**src/rtl/eth_video_framer.sv**
```systemverilog
// eth_video_framer: buffers 32-bit Ethernet pixel words in a small FIFO and
// plays them out against a fixed raster, with registered RGB/DE/sync outputs.
//
// Ports:
//   clk, rst          - pixel clock, synchronous active-high reset
//   eth_data_in       - pixel word, R=[31:24] G=[23:16] B=[15:8]
//   eth_valid         - write strobe, no backpressure
//   run               - raster enable; low holds the counters at origin
//   clr_flags         - clears the sticky overflow/underflow flags
//   vid_r/g/b, vid_de - registered pixel colour and data enable
//   vid_hsync/vsync   - registered syncs, polarity set by SYNC_ACTIVE_LOW
//   fifo_level        - FIFO occupancy, 0..FIFO_DEPTH
//   overflow          - sticky: a word was dropped on a full FIFO
//   underflow         - sticky: an active pixel found the FIFO empty
module eth_video_framer #(
  parameter int H_ACTIVE        = 640,
  parameter int H_FP            = 16,
  parameter int H_SYNC          = 96,
  parameter int H_BP            = 48,
  parameter int V_ACTIVE        = 480,
  parameter int V_FP            = 10,
  parameter int V_SYNC          = 2,
  parameter int V_BP            = 33,
  parameter int FIFO_DEPTH      = 16,
  parameter bit SYNC_ACTIVE_LOW = 1'b1
) (
  input  logic                          clk,
  input  logic                          rst,
  input  logic [31:0]                   eth_data_in,
  input  logic                          eth_valid,
  input  logic                          run,
  input  logic                          clr_flags,
  output logic [7:0]                    vid_r,
  output logic [7:0]                    vid_g,
  output logic [7:0]                    vid_b,
  output logic                          vid_de,
  output logic                          vid_hsync,
  output logic                          vid_vsync,
  output logic [$clog2(FIFO_DEPTH):0]   fifo_level,
  output logic                          overflow,
  output logic                          underflow
);

  localparam int H_TOTAL = H_ACTIVE + H_FP + H_SYNC + H_BP;
  localparam int V_TOTAL = V_ACTIVE + V_FP + V_SYNC + V_BP;
  localparam int HW      = $clog2(H_TOTAL);
  localparam int VW      = $clog2(V_TOTAL);
  localparam int AW      = $clog2(FIFO_DEPTH);
  localparam int LW      = AW + 1;

  // Compare one bit wider than the counters so boundary constants
  // equal to the total never truncate.
  localparam logic [HW:0] H_ACT_C = (HW+1)'(H_ACTIVE);
  localparam logic [HW:0] H_HS_B  = (HW+1)'(H_ACTIVE + H_FP);
  localparam logic [HW:0] H_HS_E  = (HW+1)'(H_ACTIVE + H_FP + H_SYNC);
  localparam logic [HW-1:0] H_LAST = HW'(H_TOTAL - 1);
  localparam logic [VW:0] V_ACT_C = (VW+1)'(V_ACTIVE);
  localparam logic [VW:0] V_VS_B  = (VW+1)'(V_ACTIVE + V_FP);
  localparam logic [VW:0] V_VS_E  = (VW+1)'(V_ACTIVE + V_FP + V_SYNC);
  localparam logic [VW-1:0] V_LAST = VW'(V_TOTAL - 1);
  localparam logic [LW-1:0] LVL_FULL = LW'(FIFO_DEPTH);

  localparam logic SYNC_ON  = ~SYNC_ACTIVE_LOW;
  localparam logic SYNC_OFF = SYNC_ACTIVE_LOW;

  logic [HW-1:0] h_q, h_d;
  logic [VW-1:0] v_q, v_d;
  logic [AW-1:0] wr_q, wr_d;
  logic [AW-1:0] rd_q, rd_d;
  logic [LW-1:0] lvl_q, lvl_d;
  logic [23:0]   rgb_q, rgb_d;
  logic          de_q, de_d;
  logic          hs_q, hs_d;
  logic          vs_q, vs_d;
  logic          ovf_q, ovf_d;
  logic          udf_q, udf_d;
  logic [23:0]   mem_q [FIFO_DEPTH];

  logic active;
  logic in_hs;
  logic in_vs;
  logic empty;
  logic full;
  logic pop;
  logic push;
  logic unused_low_byte;

  assign unused_low_byte = ^eth_data_in[7:0];

  always_comb begin
    h_d = h_q;
    v_d = v_q;
    if (!run) begin
      h_d = '0;
      v_d = '0;
    end else if (h_q == H_LAST) begin
      h_d = '0;
      v_d = (v_q == V_LAST) ? '0 : v_q + 1'b1;
    end else begin
      h_d = h_q + 1'b1;
    end
  end

  always_comb begin
    active = run
           && ({1'b0, h_q} < H_ACT_C)
           && ({1'b0, v_q} < V_ACT_C);
    in_hs  = ({1'b0, h_q} >= H_HS_B)
           && ({1'b0, h_q} < H_HS_E);
    in_vs  = ({1'b0, v_q} >= V_VS_B)
           && ({1'b0, v_q} < V_VS_E);
    empty  = (lvl_q == '0);
    full   = (lvl_q == LVL_FULL);
    // A pop frees a slot this cycle, so a full FIFO
    // can still accept the incoming word.
    pop    = active && !empty;
    push   = eth_valid && (!full || pop);
  end

  always_comb begin
    wr_d  = push ? wr_q + 1'b1 : wr_q;
    rd_d  = pop  ? rd_q + 1'b1 : rd_q;
    lvl_d = lvl_q;
    case ({push, pop})
      2'b10:   lvl_d = lvl_q + 1'b1;
      2'b01:   lvl_d = lvl_q - 1'b1;
      default: lvl_d = lvl_q;
    endcase
  end

  always_comb begin
    rgb_d = pop ? mem_q[rd_q] : '0;
    de_d  = active;
    hs_d  = in_hs ? SYNC_ON : SYNC_OFF;
    vs_d  = in_vs ? SYNC_ON : SYNC_OFF;
  end

  // Set events take priority over a same-cycle clear.
  always_comb begin
    ovf_d = ovf_q;
    udf_d = udf_q;
    if (eth_valid && !push) begin
      ovf_d = 1'b1;
    end else if (clr_flags) begin
      ovf_d = 1'b0;
    end
    if (active && empty) begin
      udf_d = 1'b1;
    end else if (clr_flags) begin
      udf_d = 1'b0;
    end
  end

  always_ff @(posedge clk) begin
    if (push) begin
      mem_q[wr_q] <= eth_data_in[31:8];
    end
  end

  always_ff @(posedge clk) begin
    if (rst) begin
      h_q   <= '0;
      v_q   <= '0;
      wr_q  <= '0;
      rd_q  <= '0;
      lvl_q <= '0;
      rgb_q <= '0;
      de_q  <= 1'b0;
      hs_q  <= SYNC_OFF;
      vs_q  <= SYNC_OFF;
      ovf_q <= 1'b0;
      udf_q <= 1'b0;
    end else begin
      h_q   <= h_d;
      v_q   <= v_d;
      wr_q  <= wr_d;
      rd_q  <= rd_d;
      lvl_q <= lvl_d;
      rgb_q <= rgb_d;
      de_q  <= de_d;
      hs_q  <= hs_d;
      vs_q  <= vs_d;
      ovf_q <= ovf_d;
      udf_q <= udf_d;
    end
  end

  assign vid_r      = rgb_q[23:16];
  assign vid_g      = rgb_q[15:8];
  assign vid_b      = rgb_q[7:0];
  assign vid_de     = de_q;
  assign vid_hsync  = hs_q;
  assign vid_vsync  = vs_q;
  assign fifo_level = lvl_q;
  assign overflow   = ovf_q;
  assign underflow  = udf_q;

endmodule

```
**config.mk**
```make
export PLATFORM = asap7
export DESIGN_NAME = eth_video_framer
export DESIGN_NICKNAME = d
export VERILOG_FILES = /design/src/rtl/eth_video_framer.sv
export SDC_FILE = /design/constraint.sdc
export NUM_CORES = 1
export LEC_CHECK = 0
export BUFFER_PORTS_ARGS = -buffer_cell BUFx2_ASAP7_75t_R
export CORE_MARGIN = 3
export CORE_UTILIZATION = 44
export CORNER = BC
export DETAILED_ROUTE_END_ITERATION = 16
export MAX_ROUTING_LAYER = M5
export PLACE_DENSITY = 0.66
export SYNTH_ARGS = -nofsm -noshare
export SYNTH_HDL_FRONTEND = slang
export SYNTH_SLANG_ARGS = --single-unit
```
**constraint.sdc**
```tcl
# times in ps, capacitances in fF
create_clock -name clk -period 400 [get_ports clk]
set_input_delay 20 -clock clk [delete_from_list [all_inputs] [get_ports clk]]
set_output_delay 20 -clock clk [all_outputs]
set_load 3 [all_outputs]
```
==> results.yml, run 1 <==
place:
  dp_hpwl_um: 3950
  placed_area_um2: 297
  gp_congestion: 0.583
  numPortBuffers: 62
  dp.cells: 2524
cells_and_area:
  final_cells: 2673
  final_area_um2: 314
  antenna_cells: 0
  syn_to_final_growth_pct: 5.74
  finalNetCount: 2458
  fillers: 3286
  drive_gt1_frac: 0.217
floorplan:
  fp.dieH_um: 32.0
  rows: 95
  core-area_um2: 665
  dieArea_um2: 1020
  ios: 71
  die_width_um: 32.0
  start_util: 0.447
route:
  drcViolationCount: 0
  first_pass_iters: 4
  routed-via-count: 20000
  drtIter0Drc: 366
  drt_wl_total_um: 6590
  drt-vias-per-instance: 7.49
  ant_nets: 0
  wl_per_cell_um: 2.47
setup_path:
  critPathMaxFanout: 16
  critPathKind: "flop to flop"
  required_ps: 468
  r2r_cells: 11
  reg2reg_slack_ps: 69
  reg2reg_from: "v_q[5]"
  start_kind: "flop"
  cp-end-kind: "flop"
  crit_arrival_ps: 399
  timing.rr.end: "fifo_level[3]"
yosys:
  synth-xor-area-share: 0.00599
  synth-seq-cells: 446
  syn_area_um2: 297
  synthSimpleGateAreaFrac: 0.230
  yosysWarnings: 1
  synth_comb_area_leader: "compound AO/OA/AOI/OAI gates"
  synthArstFlopShare: 0
  synth-adder-area-share: 0.00137
  ys_types: 33
  yosysSeqAreaShare: 0.438
  synth.net_count: 2430
  avgSynthCellArea_um2: 0.124
  synth-compound-area-share: 0.235
  synth_top_flop_cell: "DFFHQNx1"
  postSynthCellCount: 2391
sta:
  setup_violations: 0
  period_needed_ps: 331
  final.setup.tns_ps: 0
  fin_worst_skew_ps: 10.8
  drv_slew: 0
  rsz0062_at_grt: "no"
  fin_crit_sh: 0.828
  relSlewSlack: 0.394
  fmax_mhz: 3020
  worst_slew_pin_slew_ps: 194
  finalHoldViolCount: 0
power:
  switching_share: 0.307
  p_int_mw: 3.80
  p_seq_frac: 0.446
  irDropWorstVdd_uv: 5130
  pwr-share-comb: 0.332
  p_leak_nw: 205
  p_clk_frac: 0.223
  p_sw_mw: 1.68
  power_density_nw_per_um2: 17400
grt:
  grt_usage: 0.0965
  grt_pass1_vias: 18000
  grt_pass1_wl_um: 9910
  grt_remaining_overflow: 0
  grt_start_max_net_pins: 121
clock_tree:
  cts_tree: "done"
  cts_sinks: 446
  cts.path.max_buffers: 3
  clkTransAtPathRegs_ps: 17
  insertion_delay_ps: 76
  htree_levels: 1
  root_buffer: "BUFx8"
  cts_buffers: 24
min_path:
  min_to: "mem_q[2][9]"
  whs_path_depth: 4
  hp-class: "input port to flop"
  min-delay-start: "eth_data_in[17]"
status:
  outcome: "finished clean"
flow_run:
  max_cap_violations: 0
## kinds of logic (layout without fill, tap and decap cells)
logic type,after synthesis,count (layout)
XOR/XNOR,11,11
AO/OA/AOI/OAI,699,699
AND/OR/NAND/NOR,774,774
buffers and inverters,459,503
flip-flops,446,446
adder cells (fa/ha/maj),2,2
## critical path: stages (launching register included)
cell and delay, ps:
DFFHQNx1 49, OR4x1 32, AND4x1 46, NAND2x1 39, INVx1 23, FAx1 26, INVx1 16, FAx1 25
AND3x1 27, AOI22x1 9, BUFx2 18, OAI21x1 8
## Yosys cell counts, drive strengths merged, types with 7 or more instances
cell type | count | area, um2
DFFHQN | 446 | 130
AO21 | 396 | 34.6
NOR2 | 322 | 28.2
INV | 251 | 11.0
OA211 | 209 | 24.4
BUF | 208 | 15.8
NAND2 | 206 | 18.1
OR3 | 103 | 9.01
AND3 | 93 | 8.15
AOI21 | 50 | 5.83
OA21 | 28 | 2.86
AND2 | 18 | 1.57
AND4 | 12 | 1.22
OAI21 | 10 | 1.17
OR4 | 9 | 0.919
XNOR2 | 7 | 1.14
## stage by stage
step | worst slack (ps) | power (mW) | hold slack, ps | util
after floorplan | 86.9 | 4.10 | 23.6 | -
after global placement | 76.8 | 4.26 | 41.5 | 0.447
after detailed placement | 76.5 | 4.28 | 42.1 | 0.447
after CTS | 74.2 | 5.49 | 1.24 | 0.472
after global routing | 55.6 | 5.63 | 2.63 | 0.472
final | 68.6 | 5.48 | 4.29 | 0.472
## registers in the layout, summed over array words and instances, names as in the netlist
register and count:
fifo_level 5, rd_q 4, vid_de 1, v_q 10, overflow 1, rgb_q 24
mem_q 384, vid_hsync 1, h_q 10, underflow 1, wr_q 4, vid_vsync 1
## what timing repair did
action,in CTS,in global routing
hold buffers,107,0
hold endpoints to repair,413,0
resized for setup,0,0
setup buffers,0,0
## power groups by stage
stage	Sequential [mW]	Combinational (mW)	Clock, mW
detailed placement	2.50	1.78	0
global route	2.46	1.90	1.27
finish	2.44	1.82	1.22
CTS	2.45	1.82	1.23
global placement	2.50	1.77	0
floorplan	2.47	1.64	0
## metal layers
layer | wire [um] | up-vias | GRT usage | part of all wire
M7 | 0 | - | - | 0
M6 | 0 | 0 | - | 0
M5 | 117 | 0 | 0.0104 | 0.018
M4 | 517 | 93 | 0.0140 | 0.078
M3 | 3420 | 947 | 0.164 | 0.52
M2 | 2540 | 11000 | 0.166 | 0.39
M1 | - | 7950 | - | -
## layout make-up
cell class                 count  area, um2  area share
clock buffer                  36       8.88      0.0283
clock inverter                 6      0.496     0.00158
inverter                     251       11.0      0.0350
multi-input combinational   1486        140       0.447
sequential                   446        130       0.414
tap                          238       6.94      0.0221
timing repair buffer         210       16.4      0.0523
## cells in the final DEF (no fill, tap or decap), drive strengths merged, types with 2 or more instances in the layout
master	netlist	routed
AO21	396	396
OR2	5	5
BUF	208	246
AND2	18	18
OR4	9	9
OA21	28	28
OR5	4	4
XOR2	4	4
OAI21	10	10
FA	2	2
DFFHQN	446	446
NOR2	322	322
AND3	93	93
AOI21	50	50
NAND2	206	206
AND4	12	12
OR3	103	103
AOI211	2	2
XNOR2	7	7
INV	251	257
OA211	209	209
## worst max path at each step
| stage | start | end | slack, ps | cells after the start |
|---|---|---|---|---|
| after floorplan | v_q[7] | fifo_level[3] | 87 | 13 |
| after global placement | v_q[7] | fifo_level[2] | 77 | 10 |
| after detailed placement | v_q[7] | fifo_level[3] | 76 | 10 |
| after CTS | v_q[7] | fifo_level[3] | 74 | 11 |
| after global routing | v_q[5] | fifo_level[3] | 56 | 11 |
| final | v_q[5] | fifo_level[3] | 69 | 11 |
Note: power is estimated with default switching activity, not from simulation.
==> run 2: changes to the inputs <==
ABC_AREA = 1   (was default)
clock period = 310 ps   (was 400 ps; I/O delays follow)
==> results.yml, run 2 <==
power:
  p_int_mw: 4.48
  p_sw_mw: 1.79
  p_seq_frac: 0.457
  p_clk_frac: 0.282
  p_leak_nw: 213
  pwr-share-comb: 0.261
  power_density_nw_per_um2: 19700
  switching_share: 0.286
  finalPower_mw: 6.27
  irDropWorstVdd_uv: 9540
route:
  first_pass_iters: 4
  route.m3.wl_um: 3210
  wl_per_cell_um: 2.47
  routed-via-count: 19400
  drtIter0Drc: 239
  m4WireLength_um: 471
  drcViolationCount: 0
  drt-vias-per-instance: 7.52
  ant_nets: 0
  wl_m2_um: 2570
  drt_wl_total_um: 6380
yosys:
  yosys-top-cells-area: "DFFHQNx1, OA21x2, NAND2x1"
  ys_top_cells_by_count: "DFFHQNx1, NAND2x1, OA21x2"
  synth_most_common_cell: "DFFHQNx1"
  syn_area_um2: 298
  synth-seq-cells: 446
  postSynthCellCount: 2289
  ys_types: 33
  synth_top_flop_cell: "DFFHQNx1"
  yosysWarnings: 1
  synth_top_area_frac: 0.437
  synth.net_count: 2328
  avgSynthCellArea_um2: 0.130
  synthArstFlopShare: 0
  synth_top_cell_by_area: "DFFHQNx1"
  yosysSeqAreaShare: 0.437
setup_path:
  r2r_cells: 11
  critPathMaxFanout: 38
  crit_arrival_ps: 346
  cp-end-kind: "flop"
  start_kind: "flop"
  required_ps: 372
  critPathKind: "flop to flop"
cells_and_area:
  drive_gt1_frac: 0.250
  final_cells: 2582
  regMostFlops: "mem_q"
  final_common_cell: "DFFHQNx1"
  finalNetCount: 2368
  antenna_cells: 0
  largest_reg_flops: 384
  top_regs: "mem_q: 384 flops, rgb_q: 24 flops"
  syn_to_final_growth_pct: 6.86
  most-common-layout-cells: "DFFHQNx1, NAND2x1, OA21x2, INVx1, AO21x1"
  final_area_um2: 318
sta:
  setup_ws_ps: 25.9
  fmax_mhz: 3520
  period_needed_ps: 284
  finalHoldViolCount: 0
  fin_worst_skew_ps: 7.34
  fin_crit_sh: 0.916
  setup_violations: 0
  rsz0062_at_grt: "no"
  drv_slew: 0
  final.setup.tns_ps: 0
  worst_slew_pin_slew_ps: 140
  relSlewSlack: 0.562
floorplan:
  dieArea_um2: 1020
  ios: 71
  die_width_um: 32.0
  core-area_um2: 666
  fp.dieH_um: 32.0
  rows: 95
  start_util: 0.447
place:
  pre_cts_slack_ps: 29.7
  dp.cells: 2439
  numPortBuffers: 62
  gp_congestion: 0.580
  placed_area_um2: 300
  dp_hpwl_um: 3860
grt:
  grt_pass1_wl_um: 9650
  grt_remaining_overflow: 0
  grt_pass1_vias: 17700
  grt_usage: 0.0935
  grt_start_max_net_pins: 99
clock_tree:
  cts.path.max_buffers: 3
  cts_tree: "done"
  cts_hold_buffers: 101
  root_buffer: "BUFx8"
  cts_sinks: 446
  cts_buffers: 24
  clkTransAtPathRegs_ps: 17
  cts_setup_buffers: 0
  insertion_delay_ps: 73
  htree_levels: 1
  cts_resized: 0
flow_run:
  max_cap_violations: 0
min_path:
  whs_path_depth: 4
  hp-class: "input port to flop"
status:
  outcome: "finished clean"
==> run 2: cell types whose count changed after synthesis, moves of 75 or more <==
cell and change:
AND3x1 -75, AO21x1 -144, AOI21x1 +101, NAND2x1 +128, NOR2x1 -194, OA211x2 -208, OA21x2 +266, OR3x1 -100
==> run 2: cell families (layout without fill, tap and decap cells) <==
family          count (synthesis)  count (layout)  share of synthesized area
compound gates                837             837                      0.306
xor+xnor                        3               3                    0.00162
fa+ha+maj                       2               2                    0.00137
buf+inv                       483             538                     0.0977
flops                         446             446                      0.437
simple gates                  518             518                      0.156
==> run 2: power by group through the flow <==
stage	logic (mW)	clock network [mW]	registers, mW
after CTS	1.64	1.79	2.87
after floorplan	1.42	0	2.92
after global routing	1.71	1.85	2.88
final	1.64	1.77	2.87
after detailed placement	1.61	0	2.94
after global placement	1.60	0	2.94
==> run 2: worst paths after layout <==
kind | from | to | slack [ps]
worst max-delay path | h_q[8] | mem_q[15][15] | 26
worst min-delay path | eth_data_in[9] | mem_q[13][1] | 3
worst max register to register | h_q[8] | mem_q[15][15] | 26
worst min register to register | mem_q[5][13] | mem_q[5][13] | 35
==> run 2: worst max-delay path, stage by stage (launching register included) <==
cell      delay [ps]
DFFHQNx1          52
NOR2x1            21
NOR2x2            13
NAND2x2            9
OAI21x1           18
NAND2x2           24
NOR2x2            26
NAND2x2           10
BUFx6f            21
NAND2x1           19
OA21x2            18
BUFx2             13
==> run 2: layer usage <==
metal / part of all wire / vias to the layer above / track usage
M7: 0 / - / -
M6: 0 / 0 / -
M5: 0.020 / 0 / 0.0108
M4: 0.074 / 74 / 0.0120
M3: 0.50 / 864 / 0.153
M2: 0.40 / 10900 / 0.169
M1: - / 7538 / -
==> run 2: metrics by stage <==
step	hold WS, ps	util
after floorplan	27.7	-
after global placement	35.2	0.450
after detailed placement	35.5	0.450
after CTS	0.122	0.477
after global routing	0.977	0.477
final	3.11	0.477
==> run 2: final cells by class <==
class                   instances  area [um2]
clock buffers                  40        10.9
well taps                     238        6.94
repair buffers                214        18.6
fillers                      3241         348
inverters                     283        12.4
flip-flops and latches        446         130
multi-input cells            1360         139
clock inverters                 1       0.219
